`src/rtl/cpt_cascade_hi_if.sv`:
```
// Bus between the upper-count cascade stage and its controller: run control,
// lower-counter value, load/compare inputs and the status outputs.
interface cpt_cascade_hi_if #(
    parameter int HI_W = 5
);
    logic              start;
    logic              stop;
    logic [2:0]        cpt_lo;
    logic              load;
    logic [HI_W-1:0]   load_val;
    logic [HI_W+2:0]   match_val;
    logic              activate;
    logic [HI_W-1:0]   cpt_hi;
    logic              match;
    logic              ovf;
    logic              running;

    modport master (
        output start, stop, cpt_lo, load, load_val, match_val,
        input  activate, cpt_hi, match, ovf, running
    );

    modport slave (
        input  start, stop, cpt_lo, load, load_val, match_val,
        output activate, cpt_hi, match, ovf, running
    );
endinterface

```
`src/rtl/cpt_cascade_hi.sv`:
```
// Upper-order extension of a 3-bit lower counter: carries into an HI_W-bit
// upper count and owns the shared activate enable through a run-control FSM.
module cpt_cascade_hi #(
    parameter int HI_W          = 5,
    parameter bit STOP_ON_MATCH = 1'b1
) (
    input  logic             clk,
    input  logic             reset,
    cpt_cascade_hi_if.slave  bus
);
    typedef enum logic [1:0] {
        IDLE = 2'd0,
        RUN  = 2'd1,
        HALT = 2'd2
    } state_e;

    localparam logic [HI_W-1:0] HI_ONES = {HI_W{1'b1}};
    localparam logic [HI_W-1:0] HI_ONE  = HI_W'(1'b1);

    state_e          state_q, state_d;
    logic [HI_W-1:0] cpt_hi_q, cpt_hi_d;
    logic            match_q, match_d;
    logic            ovf_q, ovf_d;
    logic            activate_s;
    logic            carry_s;
    logic            hit_s;

    // activate is a pure decode of the registered state, so it is glitch-free
    assign activate_s = (state_q == RUN);
    assign carry_s    = activate_s & (bus.cpt_lo == 3'd7);
    assign hit_s      = activate_s & ({cpt_hi_q, bus.cpt_lo} == bus.match_val);

    // Run-control next state; stop dominates start everywhere
    always_comb begin
        state_d = state_q;
        case (state_q)
            IDLE: begin
                if (bus.start && !bus.stop) state_d = RUN;
                else                        state_d = IDLE;
            end
            RUN: begin
                if (bus.stop)                         state_d = HALT;
                else if (STOP_ON_MATCH && hit_s)      state_d = HALT;
                else                                  state_d = RUN;
            end
            HALT: begin
                if (bus.start && !bus.stop) state_d = RUN;
                else                        state_d = HALT;
            end
            default: state_d = IDLE;
        endcase
    end

    // Upper count, sticky wrap flag and compare pulse; load beats carry
    always_comb begin
        cpt_hi_d = cpt_hi_q;
        ovf_d    = ovf_q;
        match_d  = hit_s;
        if (bus.load) begin
            cpt_hi_d = bus.load_val;
        end else if (carry_s) begin
            cpt_hi_d = cpt_hi_q + HI_ONE;
            if (cpt_hi_q == HI_ONES) ovf_d = 1'b1;
            else                     ovf_d = ovf_q;
        end else begin
            cpt_hi_d = cpt_hi_q;
        end
    end

    // State and datapath registers with synchronous reset
    always_ff @(posedge clk) begin
        if (reset) begin
            state_q  <= IDLE;
            cpt_hi_q <= '0;
            match_q  <= 1'b0;
            ovf_q    <= 1'b0;
        end else begin
            state_q  <= state_d;
            cpt_hi_q <= cpt_hi_d;
            match_q  <= match_d;
            ovf_q    <= ovf_d;
        end
    end

    assign bus.activate = activate_s;
    assign bus.running  = activate_s;
    assign bus.cpt_hi   = cpt_hi_q;
    assign bus.match    = match_q;
    assign bus.ovf      = ovf_q;
endmodule

```
`src/flat_wrapper.sv`:
```
// flat-port wrapper written by rule: the top's interface ports become plain ports
module cpt_cascade_hi_flat 
#(
    parameter int HI_W          = 5,
    parameter bit STOP_ON_MATCH = 1'b1
)
  (clk, reset, bus_start, bus_stop, bus_cpt_lo, bus_load, bus_load_val, bus_match_val, bus_activate, bus_cpt_hi, bus_match, bus_ovf, bus_running);
  cpt_cascade_hi_if #(.HI_W(HI_W)) bus_i ();
  input  logic clk;
  input  logic reset;
  input wire logic [$bits(bus_i.start)-1:0] bus_start;
  input wire logic [$bits(bus_i.stop)-1:0] bus_stop;
  input wire logic [$bits(bus_i.cpt_lo)-1:0] bus_cpt_lo;
  input wire logic [$bits(bus_i.load)-1:0] bus_load;
  input wire logic [$bits(bus_i.load_val)-1:0] bus_load_val;
  input wire logic [$bits(bus_i.match_val)-1:0] bus_match_val;
  output wire logic [$bits(bus_i.activate)-1:0] bus_activate;
  output wire logic [$bits(bus_i.cpt_hi)-1:0] bus_cpt_hi;
  output wire logic [$bits(bus_i.match)-1:0] bus_match;
  output wire logic [$bits(bus_i.ovf)-1:0] bus_ovf;
  output wire logic [$bits(bus_i.running)-1:0] bus_running;
  assign bus_i.start = bus_start;
  assign bus_i.stop = bus_stop;
  assign bus_i.cpt_lo = bus_cpt_lo;
  assign bus_i.load = bus_load;
  assign bus_i.load_val = bus_load_val;
  assign bus_i.match_val = bus_match_val;
  assign bus_activate = bus_i.activate;
  assign bus_cpt_hi = bus_i.cpt_hi;
  assign bus_match = bus_i.match;
  assign bus_ovf = bus_i.ovf;
  assign bus_running = bus_i.running;
  cpt_cascade_hi #(.HI_W(HI_W), .STOP_ON_MATCH(STOP_ON_MATCH)) u_core (.clk(clk), .reset(reset), .bus(bus_i));
endmodule
```
`config.mk`:
```
export PLATFORM = ihp-sg13g2
export DESIGN_NAME = cpt_cascade_hi_flat
export DESIGN_NICKNAME = d
export VERILOG_FILES = /design/src/rtl/cpt_cascade_hi_if.sv /design/src/rtl/cpt_cascade_hi.sv /design/src/flat_wrapper.sv
export SDC_FILE = /design/constraint.sdc
export NUM_CORES = 1
export LEC_CHECK = 0
export BUFFER_PORTS_ARGS = -buffer_cell sg13g2_buf_2
export CAP_MARGIN = 20
export CORE_AREA = 18 18 81 84
export CTS_BUF_LIST = sg13g2_buf_8
export CTS_CLUSTER_DIAMETER = 80
export DETAILED_ROUTE_END_ITERATION = 7
export DIE_AREA = 0 0 99 102
export GPL_ROUTABILITY_DRIVEN = 1
export GPL_TIMING_DRIVEN = 0
export PLACE_DENSITY = 0.58
export SLEW_MARGIN = 20
export SYNTH_ARGS = -nofsm -noshare
export SYNTH_HDL_FRONTEND = slang
export SYNTH_SLANG_ARGS = --single-unit
```
`constraint.sdc`:
```
create_clock -name clk -period 0.9 [get_ports clk]
set_input_delay 0.045 -clock clk [delete_from_list [all_inputs] [get_ports clk]]
set_output_delay 0.045 -clock clk [all_outputs]
set_load 0.01 [all_outputs]
```
After elaboration in Yosys (flattened, before gate mapping)
Index checks and enable logic that the tools add are counted.
{"block": "totals", "reg_bits": 9, "latch_bits": 0, "ramBits": 0, "mem_bits_ro": 0, "in_bits": 21, "out_inout_bits": 9, "word_cells": 25, "memories": 0}
{"block": "classes", "addsub": 1, "n_mul": 0, "div": 0, "order_cmp": 0, "n_eq_ne": 5, "n_shift": 0, "n_mux": 7, "bitwise_logic": 3, "reduce_logical": 5}
{"operator": "$mux W5", "count": 2}
{"operator": "$eq A8 B8 Y1", "count": 1}
{"operator": "$mux W2", "count": 3}
{"operator": "$pmux W2 S3", "count": 1}
{"operator": "$add A5 B1 Y5 const B", "count": 1}
{"operator": "$eq A5 B5 Y1 const B", "count": 1}
{"operator": "$eq A3 B3 Y1 const B", "count": 1}
{"operator": "$reduce_and A3 Y1", "count": 1}
{"operator": "$and A1 B1 Y1", "count": 2}
{"operator": "$eq A2 B1 Y1 const B", "count": 1}
{"operator": "$eq A2 B2 Y1 const B", "count": 1}
{"operator": "$logic_not A2 Y1", "count": 1}
{"operator": "$reduce_bool A2 Y1", "count": 1}
{"operator": "$logic_and A1 B1 Y1", "count": 1}
{"operator": "$logic_not A1 Y1", "count": 1}
{"operator": "$mux W1", "count": 1}
{"operator": "$not A1 Y1", "count": 1}

Logic depth before layout (Yosys ltp)
Gate-level depths: netlist of the first run.
{"block": "logic_depth", "depth_word": 5, "mapped_depth": 5}

Worst setup path before layout of the first run
OpenSTA, ideal clock, no wires.
{"block": "synth_timing", "path_type": "register to register", "from": "register u_core.cpt_hi_q[1], in the netlist u_core.bus.cpt_hi[1]", "to": "register u_core.state_q[0]", "setup_time_ns": 0.118, "t_arrival_ns": 0.741, "required_time_ns": 0.782, "path_slack_ns": 0.042, "stages_incl_launch_ff": 5, "path_buffers": 0, "synth_period_minus_slack_ns": 0.858, "cell_sequence": "dfrbpq_1 xor2_1 nor4_2 nand4_1 and2_1"}
{"block": "synth_via", "elab_chain_len": 5}
{"item": "from (decl)", "line_no": "cpt_cascade_hi.sv:21", "rtl": "logic [HI_W-1:0] cpt_hi_q, cpt_hi_d;"}
{"item": "from (signal assigned)", "line_no": "cpt_cascade_hi.sv:79", "rtl": "cpt_hi_q <= cpt_hi_d;"}
{"item": "$eq A8 B8 Y1", "line_no": "cpt_cascade_hi.sv:31", "rtl": "assign hit_s = activate_s & ({cpt_hi_q, bus.cpt_lo} == bus.match_val);"}
{"item": "$and A1 B1 Y1", "line_no": "cpt_cascade_hi.sv:31"}
{"item": "$mux W2", "line_no": "cpt_cascade_hi.sv:43", "rtl": "else if (STOP_ON_MATCH && hit_s) state_d = HALT;"}
{"item": "$mux W2", "line_no": "cpt_cascade_hi.sv:42", "rtl": "if (bus.stop) state_d = HALT;"}
{"item": "$pmux W2 S3", "line_no": "cpt_cascade_hi.sv:36", "rtl": "case (state_q)"}
{"item": "to (signal assigned)", "line_no": "cpt_cascade_hi.sv:78", "rtl": "state_q <= state_d;"}
{"item": "to (decl)", "line_no": "cpt_cascade_hi.sv:20", "rtl": "state_e state_q, state_d;"}
Every way passes these cells.
A chain may end at the register's enable or synchronous reset.

Worst setup path in the final report of the first run
{"block": "layout_timing", "from": "register u_core.cpt_hi_q[4], in the netlist u_core.bus.cpt_hi[4]", "to": "register u_core.state_q[0]"}
The elaborated chain is that of the path after synthesis.

==> run summary, run 1 <==
The flow ran to the end, and the final reports show no timing, DRC or antenna violations. Setup repair after global routing could not meet its margin everywhere. The number of buffers inserted by port buffering is 29. The congestion estimate from routability-driven global placement came to 0.468. The total detailed-routing wirelength came out at 2480 um. The total placed instance area is 1360 sq um. The via density per instance is 4.79. In the routed design, unresolved DRC markers number 0. The relative max-transition margin came out at 0.940.

The cell internal power dissipation is 886 uW. The overall via count from detail_route is 551. The worst-case IR drop observed on VDD is 0.00896 V.

The register area share after synthesis is 0.426. The maximum frequency from static timing analysis is 1150 MHz. The global-route total usage across every layer came out at 0.0364. In this run the worst hold path is classified as in -> reg. The wire-length estimate of the detail-placed layout is 2040 um.

The per-instance average area after synthesis is 15.9 sq um. The final setup skew is 0.0860 ps. The largest single stage delay on the critical path is 190 ps. The initial core utilization came out at 0.258. The portion of total power attributed to sequential cells is 0.541.

The first global-routing pass estimated 3720 um of wire. The combinational group share of total power is 0.130. The reported max-cap violation count came out at 0. The clock insertion delay at the later pin of the skew report is 120 ps. Counting instances, the worst hold path has a depth of 2. The quantity of hold-fixing buffers added after cts is 0. The count of inserted antenna diode cells is 0. The setup path with the least slack is of type reg -> reg. The clock share of power came out at 0.328. The setup-violating endpoint count in the final report is 0.

The worst setup path is launched from a flip-flop. The DRC marker count from the first detailed-route iteration came out at 22. The final clock period utilization by the worst path is 0.968.

The post-placement setup slack came out at -43.6 ps. The share of synthesized area in the top cell type comes to 0.426. After detailed routing, the average wire length per cell comes to 21.6 um.

The count of inserted tapcells came out at 0. For this run, the number of Yosys warnings is 1. The cell depth of the worst flop-to-flop path came out at 5. The max-fanout violation count came to 0.

The final hold violation count was 0. The core area is 4010 sq um. The required time of the worst setup path is 910 ps.

The via count of the first global-routing pass came out at 578. The number of pins exceeding their max-slew limit in the final report came out at 0. For the worst setup path, the data arrival time is 880 ps.

Synthesis produced 65 cells. The die boundary height is 102 um. The number of buffers on the longest clock path came out at 2.

The iteration count of the initial detailed-routing pass came out at 4. The worst register-to-register path ends at u_core.state_q[0]. The top fanout value on the critical path came out at 3. Dividing total power by cell area gives a power density of 697 nW/um^2. Traced cell by cell, the critical path runs through xor2_1 > nor4_2 > nand4_1 > buf_2 > and2_1. The root cell of the clock tree is buf_8.

The number of clock buffers inserted by TritonCTS came out at 3. The slack of the critical path came out at 29.2 ps. The maximum number of pins on one net before global-route repair came out at 9. The initial antenna violation count is 0. CTS saw 9 sinks. The number of buffers and inverters on the critical path is 1. In this run, synthesis produced a sequential element count of 9.

After clock tree synthesis, the clock-pin slew on the worst setup and hold paths is 20 ps. Counting I/O delays and the setup requirement, the final critical path takes 871 ps. The launch instance of the worst min-delay path is reset. In this run the critical register-to-register path is launched from u_core.bus.cpt_hi[4]. The slowest stage of the critical path belongs to the cell dfrbpq_2. For hold timing, the worst endpoint is u_core.state_q[1]. The worst setup path is captured at a flip-flop. The maximum level of the CTS H-tree is 1. The final non-filler cell area is 1530 sq um. The worst-case register-to-register setup slack came out at 30 ps. The floorplan die width is 99 um. The switching share of total power came out at 0.172.

TritonCTS built the clock tree. The biggest area contributor in the post-synthesis netlist is dfrbpq_1. Of the cells placed in the final design, the portion with a size suffix greater than 1 is 0.409. The cell area after technology mapping came out at 1030 sq um. The measured slew at the worst slew-check pin came out at 149 ps. The synthesis-to-layout area growth is 48.4%. In this design, the largest share of critical-path delay is due to simple AND/OR/NAND/NOR gates. The synthesized netlist contains 19 unique library cells.

Once detail routing completed, the nets flagged for antenna violations numbered 0. The layout has 282 filler cells. The number of placement rows came out at 17. After global routing the overflow that remains totals 0. The leakage power is 158 nW. The die area came out at 10100 sq um. After synthesis, the cell types taking the most area are dfrbpq_1, xor2_1, a21oi_1, o21ai_1, nand4_1. The count of pins on the block boundary is 30. The final net count is 137. The net load switching power came out at 184 uW.
cell usage in the layout, fill, tap and decap left out, types with 2 or more instances in the layout:
cell      Yosys  layout
buf_8         0       3
nor2_2        0       2
nor2b_1       2       2
buf_2         0      30
a21oi_2       0       2
nor3_1        3       2
dfrbpq_1      9       5
and2_1        4       4
inv_1         4       5
buf_1         1       9
nand4_1       4       4
xor2_1       10      10
o21ai_1       6       6
nor4_2        2       2
nand3_1       2       2
a21oi_1       7       5
xnor2_1       3       3
tiehi         1       9
dfrbpq_2      0       4
layer usage:
layer   wire length, um  up-vias  global-route usage
Metal5                0        -                   0
Metal3              814        4              0.0420
Metal4               22        0                   0
Metal1                -      321                   -
Metal2             1640      226               0.111
flip-flops by register name (all words and copies together) (netlist names):
signal	flops
u_core.bus.ovf	1
u_core.state_q	2
u_core.bus.cpt_hi	5
u_core.bus.match	1
synth_stat cells:
cell type	n
nand2b_1	1
nor2_1	2
a21oi_1	7
and2_1	4
o21ai_1	6
nor3_1	3
buf_1	1
dfrbpq_1	9
nor4_2	2
nor2b_1	2
xnor2_1	3
tiehi	1
xor2_1	10
inv_1	4
nand2b_2	1
nand4_1	4
nand3_1	2
nand2_1	2
inv_4	1
worst register-to-register path: cells and delay by family (launching register included):
kind	cells	stage delay, ps
flops	1	190
xor+xnor	1	120
buf+inv	1	120
simple gates	3	340
power groups by stage:
stage	Clock (mW)	Combinational, mW	Sequential [mW]
after floorplan	0	0.0611	0.581
after global placement	0	0.122	0.581
after detailed placement	0	0.125	0.581
after CTS	0.361	0.132	0.576
after global routing	0.372	0.154	0.580
final	0.351	0.139	0.579
how the worst max path moves through the flow:
stage                              start              endpoint  slack, ps  cells after the start
CTS                 u_core.bus.cpt_hi[0]  u_core.bus.cpt_hi[4]        -10                      4
detailed placement  u_core.bus.cpt_hi[1]     u_core.state_q[0]        -40                      4
floorplan           u_core.bus.cpt_hi[1]     u_core.state_q[0]         40                      4
global route        u_core.bus.cpt_hi[4]     u_core.state_q[1]        -10                      5
finish              u_core.bus.cpt_hi[4]     u_core.state_q[0]         30                      5
global placement    u_core.bus.cpt_hi[1]     u_core.state_q[0]        -30                      4
cell type report:
type | count | area, sq um | share of cell area
Sequential cell | 9 | 448 | 0.292
Timing Repair Buffer | 38 | 330 | 0.215
Inverter | 5 | 32.7 | 0.0213
Clock inverter | 1 | 5.44 | 0.00355
Clock buffer | 3 | 70.8 | 0.0461
Buffer | 1 | 7.26 | 0.00473
Tie cell | 9 | 65.3 | 0.0426
Multi-Input combinational cell | 49 | 575 | 0.375
through the flow:
stage	util	hold slack (ps)	cells	setup TNS (ps)	total power, mW
2_1_floorplan	-	97.7	73	0	0.642
3_3_place_gp	0.338	201	102	-38.3	0.703
3_5_place_dp	0.340	204	103	-76.1	0.706
4_1_cts	0.367	70.6	111	-14.0	1.07
5_1_grt	0.383	94.1	115	-47.1	1.11
6_report	0.383	85.6	115	0	1.07
logic make-up (layout without fill, tap and decap cells):
group,Yosys count,after routing,synth area share
buffers and inverters,6,48,0.0386
XOR/XNOR,13,13,0.182
flip-flops,9,9,0.426
AND/OR/NAND/NOR,23,23,0.232
other,1,9,0.00702
AO/OA/AOI/OAI,13,13,0.114
what timing repair did:
action,in CTS,in global routing
cloned,0,0
endpoints found under the setup margin,4,7
gates resized for setup,1,9
pin swaps,5,8
setup buffers,4,4
Power figures use the tool's default switching activity.
==> run 2, diff against run 1 <==
--- a/config.mk
+++ b/config.mk
@@ -6,7 +6,7 @@
 export NUM_CORES = 1
 export LEC_CHECK = 0
 export BUFFER_PORTS_ARGS = -buffer_cell sg13g2_buf_2
-export CAP_MARGIN = 20
+export CAP_MARGIN = 5
 export CORE_AREA = 18 18 81 84
 export CTS_BUF_LIST = sg13g2_buf_8
 export CTS_CLUSTER_DIAMETER = 80
==> constraint.sdc (replaced) <==
create_clock -name clk -period 0.8 [get_ports clk]
set_input_delay 0.04 -clock clk [delete_from_list [all_inputs] [get_ports clk]]
set_output_delay 0.04 -clock clk [all_outputs]
set_load 0.01 [all_outputs]
==> run summary, run 2 (synthesized netlist as in run 1, its figures left out) <==
The reported max-cap violation count came out at 0 (unchanged). The clock insertion delay at the later pin of the skew report came to 120 ps (about the same). The measured slew at the worst slew-check pin was 151 ps (+1.49 ps). The final setup skew came out at 2.23 ps (+2.15 ps).

The Metal4 wirelength from detailed routing is 24 um (+9.1%). The min-delay analysis places its worst path in the category in -> reg. The post-placement setup slack was -98.7 ps (-55.1 ps). The leakage power is 159 nW (+0.53%). The maximum level of the CTS H-tree is 1 (unchanged).

The final non-filler cell area came out at 1560 sq um (+1.8%). The residual antenna-violating net count after detailed routing came out at 0 (unchanged). The checks that failed: setup timing. The quantity of hold-fixing buffers added after cts came out at 0 (unchanged). Setup repair after global routing could not meet its margin everywhere. The number of fill cells came out at 275 (-2.5%). The number of DRC violations after detailed routing came out at 0 (unchanged). The worst-case register-to-register setup slack is -90 ps (-120 ps). The maximum number of pins on one net before global-route repair came out at 9 (unchanged). The type of the worst setup path is reg -> reg. The cell depth of the worst flop-to-flop path is 6 (+1). For hold timing, the worst endpoint is u_core.state_q[1]. The iteration count of the initial detailed-routing pass came out at 4 (unchanged).

The maximum vdd drop is 0.00532 V (-41%). The number of placement rows came out at 17 (unchanged). The final clock period utilization by the worst path came out at 1.11 (+0.143). The clock sink count is 9 (unchanged). The sum of net half-perimeters after detailed placement came to 1930 um (-5.6%).

The final net count is 141 (+2.9%). The worst hold-check slack was 73.6 ps (-12.0 ps). The final routed wire length divided by cell count came out at 21.2 um (-1.5%).

The overall via count from detail_route came to 573 (+4.0%). The minimum clock period came out at 889 ps (+17.9 ps). The CTS clock-pin slew for the worst setup and hold paths was 30 ps (about the same). The initial core utilization is 0.258 (unchanged). The via density per instance came to 4.82 (+0.50%). The synthesis-to-layout area growth came out at 51.1%. In this run the critical register-to-register path is captured at u_core.bus.cpt_hi[3]. The top cell types in the final layout, fill and taps aside, are buf_2, buf_1, xor2_1. The global-route total usage across every layer is 0.0373 (+0.000939). The total detailed-routing wirelength is 2530 um (+2.0%). The total routed wire length on the Metal2 layer is 1650 um (+0.18%). The type of origin of the critical path is a flip-flop.

The floorplan die width is 99 um (unchanged). The die area came out at 10100 sq um (unchanged). The core area came out at 4010 sq um (unchanged). The slack of the critical path came out at -88.7 ps (-118 ps). The count of pins on the block boundary came out at 30 (unchanged). The number of pins exceeding their max-slew limit in the final report came out at 0 (unchanged). The final hold violation count is 0 (unchanged). The number of flip-flops under the largest register name came to 5 (unchanged). The number of buffers inserted by port buffering came out at 29 (unchanged). TritonCTS built the clock tree. The global-route wire length before repair came to 3920 um (+5.4%).

The number of instances on the worst hold path is 2 (unchanged). The cell sitting at the root of the clock tree is a buf_8. The number of buffers on the longest clock path is 2 (unchanged). The max-fanout violation count is 0 (unchanged).

The DRC marker count from the first detailed-route iteration came out at 43 (+95%). The count of inserted tapcells is 0 (unchanged). The via count of the first global-routing pass came out at 644 (+11%).

The count of inserted antenna diode cells came to 0 (unchanged). The die boundary height came to 102 um (unchanged). The total placed instance area came out at 1370 sq um (+0.53%). The worst setup path is captured at a flip-flop. The critical register-to-register path startpoint is u_core.bus.cpt_hi[0]. The ratio of total power to cell area came to 777 nW/um^2 (+12%).

The most frequent standard cell in the layout excluding fill and tap cells is buf_2. The initial antenna violation count is 0 (unchanged). The maximum frequency from static timing analysis came to 1130 MHz (-2.0%). The Metal3 wirelength from detailed routing came to 858 um (+5.4%).

The share of layout cells above drive strength 1 came to 0.395 (-0.0137). The run finished, with violations left. The top fanout value on the critical path came out at 4 (+1).

The relative max-transition margin is 0.940 (about the same). The data arrival time of the worst path came to 890 ps (about the same). The number of clock buffers inserted by TritonCTS is 3 (unchanged).

The required time of the worst setup path came out at 800 ps (-110 ps). The launch instance of the worst min-delay path is reset. The final weighted congestion of routability-driven global placement came to 0.458 (-2.2%). The utilization after layout is 0.390 (+0.00679).

The setup-violating endpoint count in the final report is 9 (+9). The final global-route overflow total is 0 (unchanged).
[run 2: stage by stage]
step                      cells  power [mW]  TNS [ps]
after global routing        119        1.26      -938
after global placement      102       0.795      -419
after floorplan              73       0.727         0
final                       119        1.21      -379
after detailed placement    103       0.798      -517
after CTS                   117        1.22      -241
[run 2: worst max-delay path, cell delays in order, from the launching register on]
cell,delay (ps)
dfrbpq_2,200
nand4_1,110
buf_2,120
buf_1,80
nor3_2,80
xnor2_1,110
a21oi_1,70
[run 2: how the worst max path moves through the flow]
| stage | from | end | slack [ps] |
|---|---|---|---|
| 3_3_place_gp | u_core.bus.cpt_hi[1] | u_core.state_q[0] | -90 |
| 3_5_place_dp | u_core.bus.cpt_hi[0] | u_core.bus.cpt_hi[4] | -100 |
| 5_1_grt | u_core.bus.cpt_hi[0] | u_core.bus.cpt_hi[3] | -150 |
| 4_1_cts | u_core.bus.cpt_hi[4] | u_core.state_q[0] | -60 |
| 2_1_floorplan | u_core.bus.cpt_hi[1] | u_core.state_q[0] | 0.4 |
| 6_report | u_core.bus.cpt_hi[0] | u_core.bus.cpt_hi[3] | -90 |
[run 2: what timing repair did]
action,in CTS,in global routing
setup buffers,10,3
pin swaps,7,6
gates resized for setup,4,1
endpoints found under the setup margin,9,10
[run 2: where the power goes]
| part | internal [mW] | switching, mW | total (mW) |
|---|---|---|---|
| clock | 0.279 | 0.124 | 0.403 |
| sequential | 0.637 | 0.0124 | 0.650 |
| combinational | 0.0826 | 0.0784 | 0.161 |
[run 2: cell type report]
type                    instances  area, sq um  share of cell area
plain buffers                   1         7.26             0.00465
inverters                       5         32.7              0.0209
repair buffers                 42          363               0.232
clock buffers                   3         70.8              0.0453
clock inverters                 1         5.44             0.00348
flip-flops and latches          9          448               0.287
tie cells                       9         65.3              0.0418
multi-input cells              49          570               0.365
[run 2: layer usage]
layer	vias to the layer above	track usage	part of all wire
Metal5	-	0	0
Metal4	0	0	0.0095
Metal3	8	0.0457	0.34
Metal2	238	0.110	0.65
Metal1	327	-	-
